`src/rtl/dm.sv`:
```
// -----------------------------------------------------------------------------
// dm -- minimal RISC-V style debug module behind a 4-phase DMI handshake.
//
// Purpose:
//   Accepts one DMI access per dmi_start high phase (IDLE -> ACK -> IDLE),
//   executes it exactly once, and returns dmi_finish plus read data. It
//   implements dmcontrol (0x10), dmstatus (0x11) and hartinfo (0x12), and
//   drives the hart control levels.
//
// Ports:
//   clk          in   1  system clock, rising edge
//   rst_n        in   1  asynchronous active-low reset
//   dmi_start    in   1  request level (already synchronized to clk)
//   dmi_op       in   2  0 nop, 1 read, 2 write, 3 reserved (nop)
//   dmi_address  in   7  register address
//   dmi_data_o   in  32  write data from the DTM
//   dmi_finish   out  1  completion level to the DTM
//   dmi_data_i   out 32  response data to the DTM
//   halted       in   1  hart is halted
//   running      in   1  hart is running
//   haltreq      out  1  halt request level
//   resumereq    out  1  resume request level
//   resethaltreq out  1  halt-on-reset request level
//   ndmreset     out  1  non-debug-module reset request (active-high)
// -----------------------------------------------------------------------------
module dm (
  input  logic        clk,
  input  logic        rst_n,
  input  logic        dmi_start,
  input  logic [1:0]  dmi_op,
  input  logic [6:0]  dmi_address,
  input  logic [31:0] dmi_data_o,
  output logic        dmi_finish,
  output logic [31:0] dmi_data_i,
  input  logic        halted,
  input  logic        running,
  output logic        haltreq,
  output logic        resumereq,
  output logic        resethaltreq,
  output logic        ndmreset
);

  typedef enum logic [0:0] {
    ST_IDLE = 1'b0,
    ST_ACK  = 1'b1
  } state_t;

  localparam logic [6:0] ADDR_DMCONTROL = 7'h10;
  localparam logic [6:0] ADDR_DMSTATUS  = 7'h11;
  localparam logic [6:0] ADDR_HARTINFO  = 7'h12;

  state_t      r_state;
  state_t      w_state_nxt;
  logic        w_exec;
  logic        w_finish_nxt;
  logic        w_is_read;
  logic        w_wr_dmc;
  logic        w_resume_go;
  logic [31:0] w_dmcontrol;
  logic [31:0] w_dmstatus;
  logic [31:0] w_rd_data;
  logic [31:0] w_resp_data;

  logic        r_finish;
  logic [31:0] r_data_i;
  logic        r_haltreq;
  logic        r_resumereq;
  logic        r_resethaltreq;
  logic        r_ndmreset;
  logic        r_dmactive;
  logic        r_resumeack;

  // FSM state register
  always_ff @(posedge clk or negedge rst_n) begin
    if (!rst_n) begin
      r_state <= ST_IDLE;
    end else begin
      r_state <= w_state_nxt;
    end
  end

  // Next state; the access executes only on the IDLE->ACK transition so a
  // start level held high through ACK never repeats it.
  always_comb begin
    w_state_nxt  = r_state;
    w_exec       = 1'b0;
    w_finish_nxt = r_finish;
    case (r_state)
      ST_IDLE: begin
        if (dmi_start) begin
          w_exec       = 1'b1;
          w_finish_nxt = 1'b1;
          w_state_nxt  = ST_ACK;
        end else begin
          w_finish_nxt = 1'b0;
        end
      end
      ST_ACK: begin
        if (!dmi_start) begin
          w_finish_nxt = 1'b0;
          w_state_nxt  = ST_IDLE;
        end else begin
          w_finish_nxt = 1'b1;
        end
      end
      default: begin
        w_finish_nxt = 1'b0;
        w_state_nxt  = ST_IDLE;
      end
    endcase
  end

  // Register images and access decode
  always_comb begin
    w_dmcontrol = {r_haltreq, 1'b0, 28'h0000000, r_ndmreset, r_dmactive};
    w_dmstatus  = {14'h0000, r_resumeack, r_resumeack, 4'h0, running, running,
                   halted, halted, 1'b1, 3'b000, 4'd2};
    w_is_read   = w_exec && (dmi_op == 2'd1);
    w_wr_dmc    = w_exec && (dmi_op == 2'd2) && (dmi_address == ADDR_DMCONTROL);
    // A resume together with a halt request in one write is ignored.
    w_resume_go = w_wr_dmc && dmi_data_o[30] && !dmi_data_o[31];
    case (dmi_address)
      ADDR_DMCONTROL: w_rd_data = w_dmcontrol;
      ADDR_DMSTATUS:  w_rd_data = w_dmstatus;
      ADDR_HARTINFO:  w_rd_data = 32'h00000000;
      default:        w_rd_data = 32'h00000000;
    endcase
    if (w_is_read) begin
      w_resp_data = w_rd_data;
    end else begin
      w_resp_data = 32'h00000000;
    end
  end

  // Handshake outputs; response data is captured once and held through ACK
  always_ff @(posedge clk or negedge rst_n) begin
    if (!rst_n) begin
      r_finish <= 1'b0;
      r_data_i <= 32'h00000000;
    end else begin
      r_finish <= w_finish_nxt;
      if (w_exec) begin
        r_data_i <= w_resp_data;
      end
    end
  end

  // dmcontrol state and the resume handshake
  always_ff @(posedge clk or negedge rst_n) begin
    if (!rst_n) begin
      r_haltreq      <= 1'b0;
      r_resumereq    <= 1'b0;
      r_resethaltreq <= 1'b0;
      r_ndmreset     <= 1'b0;
      r_dmactive     <= 1'b0;
      r_resumeack    <= 1'b0;
    end else begin
      if (w_wr_dmc) begin
        r_haltreq  <= dmi_data_o[31];
        r_ndmreset <= dmi_data_o[1];
        r_dmactive <= dmi_data_o[0];
        // Clear strobe wins over set strobe.
        if (dmi_data_o[2]) begin
          r_resethaltreq <= 1'b0;
        end else if (dmi_data_o[3]) begin
          r_resethaltreq <= 1'b1;
        end
      end
      if (w_resume_go) begin
        r_resumereq <= 1'b1;
        r_resumeack <= 1'b0;
      end else if (r_resumereq && running) begin
        r_resumereq <= 1'b0;
        r_resumeack <= 1'b1;
      end
    end
  end

  assign dmi_finish   = r_finish;
  assign dmi_data_i   = r_data_i;
  assign haltreq      = r_haltreq;
  assign resumereq    = r_resumereq;
  assign resethaltreq = r_resethaltreq;
  assign ndmreset     = r_ndmreset;

endmodule

```
`config.mk`:
```
export PLATFORM = ihp-sg13g2
export DESIGN_NAME = dm
export DESIGN_NICKNAME = d
export VERILOG_FILES = /design/src/rtl/dm.sv
export SDC_FILE = /design/constraint.sdc
export NUM_CORES = 1
export LEC_CHECK = 0
export BUFFER_PORTS_ARGS = -buffer_cell sg13g2_buf_2
export CAP_MARGIN = 10
export CORE_AREA = 30 30 93 96
export DETAILED_ROUTE_END_ITERATION = 12
export DIE_AREA = 0 0 123 126
export PLACE_DENSITY = 0.74
export SLEW_MARGIN = 10
export SYNTH_ARGS = -nofsm -noshare
export SYNTH_HDL_FRONTEND = slang
export SYNTH_SLANG_ARGS = --single-unit
```
`constraint.sdc`:
```
create_clock -name clk -period 1.35 [get_ports clk]
set_clock_uncertainty 0.05 [all_clocks]
set_input_delay 0.405 -clock clk [delete_from_list [all_inputs] [get_ports clk]]
set_output_delay 0.405 -clock clk [all_outputs]
set_load 0.05 [all_outputs]
```
==> flow_summary.toml, run 1 <==
[status]
status = "finished clean"

[drt]
viasPerCell = 4.49
totalWireLength_um = 3560
wl_metal4_um = 81
first_iter_violations = 29
drt_pass1_iterations = 2
wl_per_cell_um = 30.4
wl_metal3_um = 1300
drc = 0
wl_metal2_um = 2170
vias = 525
ant_nets = 0

[critical_path]
critPathKind = "in -> reg"
critPathBufInv = 2
worstPathArrival_ns = 1.16
cp_max_fo = 4
timing.rr.end = "dmi_data_i[17]"
end_kind = "flop"
required_ns = 1.34
r2r_start = "dmi_finish"
crit_family = "simple AND/OR/NAND/NOR gates"
crit_path_start_kind = "input pin"
cp_cell_sequence = "buf_2 -> or2_1 -> nor4_2 -> buf_1 -> nand3_1 -> o21ai_1"
r2r_setup_slack_ns = 0.26
crit_slowest_cell = "nand3_1"
rr_worst_depth = 5
slowest_delay_ns = 0.18

[power_and_ir_drop]
leakage_nw = 156
ir_drop_mv = 5.43
p_per_area_mw_per_mm2 = 483

[die]
fp.dieArea_mm2 = 0.0155
fp-row-count = 17
start_util_pct = 32.7
io_pins = 83
core_area_mm2 = 0.00401
nWellTaps = 0
fp.dieW_um = 123
chipHeight_um = 126

[placed_design]
port_buffers = 34
hpwl_um = 3210
place_congestion = 0.535

[cts]
post_cts_resized = 0
tritoncts = "built"
htreeDepth = 1
hold_buffers = 0
cts_sinks = 14
clock_latency_ns = 0.17
ctsLongestPathBuffers = 2
root_buffer = "buf_2"
cts_buffers = 3
clkSlewWorstSetupHoldPaths_ns = 0.07
postCtsSetupBuffers = 0

[sta]
tightest_slew_ns = 0.179
finalCriticalPeriod_ns = 1.18
period_share_pct = 87.2
fmax_mhz = 850
rsz0062_at_grt = "false"
fin_setup_tns_ns = 0
maxSlewViolCount = 0
max-slew-margin-rel_pct = 92.9
whs_ns = 0.249
hold_viol_final = 0
setup_viol = 0
drv_fanout = 0

[logic_synthesis]
synth.avg_cell_area_um2 = 16.0
ys_warn_count = 1
ys_seq_elements = 14
syn-instance-count = 82
synth_seq_area_share_pct = 52.4
synth_cell_types = 19
synth_area_mm2 = 0.00131

[final_layout]
antenna_cells = 0
layout.nets = 165
seqCellArea_um2 = 686
areaGrowthSynthToFinish_pct = 23.3
fill_cells = 262
drive_above_1_share_pct = 34.2
multi_input_comb_area_um2 = 385

[grt]
antenna_found_initial = 0
grt_overflow = 0
grt_usage_pct = 3.16
grt_pass1_vias = 605
grt_pass1_wl_um = 4960
grt_max_degree = 9

[min_path]
whs_path_depth = 2
hold_end = "dmi_data_i[1]"
hp-start = "dmi_data_i[1]"
min_path_type = "reg -> reg"

[run]
drv_cap = 0
synth_stat cells:
| master | count | share of area (%) |
|---|---|---|
| nand2b_2 | 2 | 2.2 |
| nand4_1 | 1 | 0.83 |
| o21ai_1 | 4 | 2.8 |
| and2_1 | 2 | 1.4 |
| a21o_1 | 3 | 2.9 |
| nand3_1 | 1 | 0.69 |
| nor2_1 | 1 | 0.55 |
| inv_1 | 5 | 2.1 |
| or2_1 | 2 | 1.4 |
| and3_1 | 2 | 1.9 |
| a22oi_1 | 2 | 1.7 |
| nor2b_1 | 4 | 2.8 |
| tielo | 1 | 0.55 |
| nand2_1 | 8 | 4.4 |
| nor4_2 | 1 | 1.7 |
| dfrbpq_1 | 14 | 52 |
| buf_8 | 1 | 1.8 |
| buf_1 | 25 | 14 |
| mux2_1 | 3 | 4.2 |
worst register-to-register path: cells and delay by family, from the launching register on:
family | cells | stage delay [ns]
compound gates | 1 | 0.12
buf+inv | 1 | 0.13
flops | 1 | 0.20
simple gates | 3 | 0.45
power breakdown:
part | internal, mW | total, mW | switching, mW
combinational | 0.0229 | 0.110 | 0.0873
sequential | 0.550 | 0.551 | 0.00123
clock | 0.0447 | 0.119 | 0.0743
total | 0.617 | 0.780 | 0.163
area by class of cell:
| cell class | count | share of cell area [%] |
|---|---|---|
| tie | 22 | 9.89 |
| inverter | 5 | 1.69 |
| multi-input combinational | 36 | 23.8 |
| sequential | 14 | 42.5 |
| clock buffer | 3 | 1.69 |
| timing repair buffer | 37 | 20.4 |
registers in the layout, indices dropped and copies added, names as in the netlist:
| register | cells |
|---|---|
| resethaltreq | 1 |
| r_dmactive | 1 |
| dmi_finish | 1 |
| dmi_data_i | 7 |
| resumereq | 1 |
| r_resumeack | 1 |
| ndmreset | 1 |
| haltreq | 1 |
layout by cell type (no fill, tap or decap), types with 2 or more instances in the layout:
cell	synthesis	final
a21o_1	3	3
a22oi_1	2	2
and2_1	2	2
and3_1	2	2
buf_1	25	3
buf_2	0	37
dfrbpq_1	14	14
inv_1	5	5
mux2_1	3	3
nand2_1	8	8
nand2b_2	2	2
nor2b_1	4	4
o21ai_1	4	4
or2_1	2	2
tielo	1	22
cell families after synthesis:
logic type      after synthesis  synth area share (%)
compound gates                9                  7.34
buf+inv                      31                  17.7
flops                        14                  52.4
mux                           3                  4.16
other cells                   1                 0.554
simple gates                 24                  17.9
through the flow:
step / instance area [um^2] / total power [mW] / util, % / instances / setup slack, ns
6_report: 1610 / 0.780 / 40.3 / 117 / 0.173
5_1_grt: 1610 / 0.806 / 40.3 / 117 / 0.0977
4_1_cts: 1610 / 0.781 / 40.3 / 117 / 0.189
3_5_place_dp: 1590 / 0.668 / 39.6 / 114 / 0.00301
3_3_place_gp: 1590 / 0.667 / 39.6 / 114 / 0.00300
2_1_floorplan: 1460 / 0.651 / - / 103 / 0.0725
layer usage:
metal | up-vias | track usage (%) | share of wire (%)
Metal1 | 302 | - | -
Metal5 | - | 0 | 0
Metal4 | 0 | 0.209 | 2.3
Metal3 | 8 | 4.12 | 37
Metal2 | 215 | 8.99 | 61
worst max-delay path by stage:
stage	to	cells past startpoint	startpoint
4_1_cts	dmi_data_i[17]	6	dmi_address[1]
3_5_place_dp	ndmreset	5	dmi_address[1]
3_3_place_gp	ndmreset	5	dmi_address[1]
5_1_grt	dmi_data_i[11]	6	dmi_address[1]
2_1_floorplan	ndmreset	5	dmi_address[1]
6_report	dmi_data_i[17]	6	dmi_address[1]
Note: power is estimated with default switching activity, not from simulation.
==> run 2, diff against run 1 <==
- BUFFER_PORTS_ARGS: -buffer_cell sg13g2_buf_2 -> -buffer_cell sg13g2_buf_1
- GPL_TIMING_DRIVEN: unset -> 0
==> run 2 against run 1 <==
Non-clock buffer count is 25 higher. Critical path type unchanged. Die area stayed put. Maximum frequency is 7.7% lower. First-iteration DRC count fell by 6.9%. Final area up 8.4%. Sequential cell count unchanged. Clock power hardly changed. Critical endpoint is now haltreq. Highest routed layer unchanged. Sequential share of layout area fell by 3.3 points.
==> flow_summary.toml, run 2 (synthesis results as in run 1) <==
[status]
status = "finished clean"

[critical_path]
endpoint = "haltreq"
crit_family = "simple AND/OR/NAND/NOR gates"
rr_worst_depth = 5
crit_path_start_kind = "input pin"
r2r_start = "dmi_finish"
critPathBufInv = 2
r2r_setup_slack_ns = 0.13
critPathLaunch = "dmi_start"
required_ns = 1.36
slowest_delay_ns = 0.26
worstPathArrival_ns = 1.29
timing.rr.end = "haltreq"
end_kind = "flop"
crit_slowest_cell = "nor4_2"
critPathKind = "in -> reg"
cp_cell_sequence = "buf_1 -> nand2b_2 -> nor4_2 -> and3_1 -> buf_8 -> mux2_1"
cp_max_fo = 8
cp_num_cells = 6

[sta]
maxSlewViolCount = 0
setup_ws_ns = 0.0746
tightest_slew_ns = 0.245
rsz0062_at_grt = "false"
fmax_mhz = 784
finalCriticalPeriod_ns = 1.28
period_share_pct = 94.5
hold_viol_final = 0
setup_viol = 0
max-slew-margin-rel_pct = 90.2
drv_fanout = 0
whs_ns = 0.249

[min_path]
min_path_type = "reg -> reg"
whs_path_depth = 2
hp-start = "dmi_data_i[9]"

[cts]
htreeDepth = 1
cts_sinks = 14
root_buffer = "buf_2"
ctsLongestPathBuffers = 2
hold_buffers = 0
post_cts_resized = 0
tritoncts = "built"
clock_latency_ns = 0.17
cts_buffers = 3
postCtsSetupBuffers = 0
clkSlewWorstSetupHoldPaths_ns = 0.07

[drt]
wl_per_cell_um = 25.0
viasPerCell = 4.13
drt_pass1_iterations = 3
wl_metal2_um = 2200
totalWireLength_um = 3550
vias = 586
drc = 0
wl_metal3_um = 1340
ant_nets = 0
wl_metal4_um = 13
first_iter_violations = 27

[power_and_ir_drop]
p_total_mw = 0.790
leakage_nw = 146
ir_drop_mv = 2.43
p_per_area_mw_per_mm2 = 451

[grt]
grt_pass1_vias = 627
grt_usage_pct = 3.12
antenna_found_initial = 0
grt_pass1_wl_um = 4940
grt_max_degree = 9
grt_overflow = 0

[die]
core_area_mm2 = 0.00401
io_pins = 83
start_util_pct = 32.7
fp.dieArea_mm2 = 0.0155
fp-row-count = 17
chipHeight_um = 126
nWellTaps = 0
fp.dieW_um = 123

[final_layout]
antenna_cells = 0
areaGrowthSynthToFinish_pct = 33.7
drive_above_1_share_pct = 4.93
layout_common_cells = "buf_1 (61), tielo (22), dfrbpq_1 (14), nand2_1 (8), inv_1 (5)"
layout.nets = 190
final_common_cell = "buf_1"
largest_reg_flops = 7

[run]
drv_cap = 0

[placed_design]
hpwl_um = 3220
port_buffers = 34
place_congestion = 0.534
place_ws_ns = -0.105
==> run 2: worst register-to-register path, stage by stage, from the launching register on <==
cell and delay [ns]:
dfrbpq_1 0.20, nand2b_2 0.17, nor4_2 0.26, and3_1 0.20, buf_8 0.09, mux2_1 0.15
==> run 2: report_power, final <==
part	total [mW]	internal [mW]	switching, mW
clock	0.122	0.0447	0.0771
sequential	0.551	0.549	0.00118
combinational	0.117	0.0266	0.0907
total	0.790	0.621	0.169
==> run 2: how the worst min path moves through the flow <==
stage | slack [ns] | endpoint
2_1_floorplan | 0.22 | r_resumeack
3_3_place_gp | 0.22 | dmi_data_i[1]
6_report | 0.25 | dmi_data_i[9]
3_5_place_dp | 0.23 | dmi_data_i[1]
4_1_cts | 0.25 | dmi_data_i[1]
5_1_grt | 0.26 | dmi_finish
==> run 2: layout make-up <==
| cell class | count | area [um^2] |
|---|---|---|
| plain buffers | 26 | 205 |
| clock buffers | 3 | 27.2 |
| fillers | 260 | 2260 |
| inverters | 5 | 27.2 |
| multi-input cells | 36 | 385 |
| flip-flops and latches | 14 | 686 |
| tie cells | 22 | 160 |
| repair buffers | 36 | 261 |
==> run 2: per-layer routing <==
layer	share of wire, %	vias up	global-route usage (%)
Metal2	62	232	8.96
Metal4	0.37	0	0
Metal3	38	4	4.14
Metal5	0	-	0
Metal1	-	350	-
==> run 2: metrics by stage <==
stage,std cells,util (%),cell area [um^2],TNS [ns]
6_report,142,43.7,1750,0
5_1_grt,142,43.7,1750,0
4_1_cts,142,43.7,1750,0
3_5_place_dp,139,43.0,1720,-0.534
3_3_place_gp,137,42.6,1710,-0.308
2_1_floorplan,103,-,1460,0
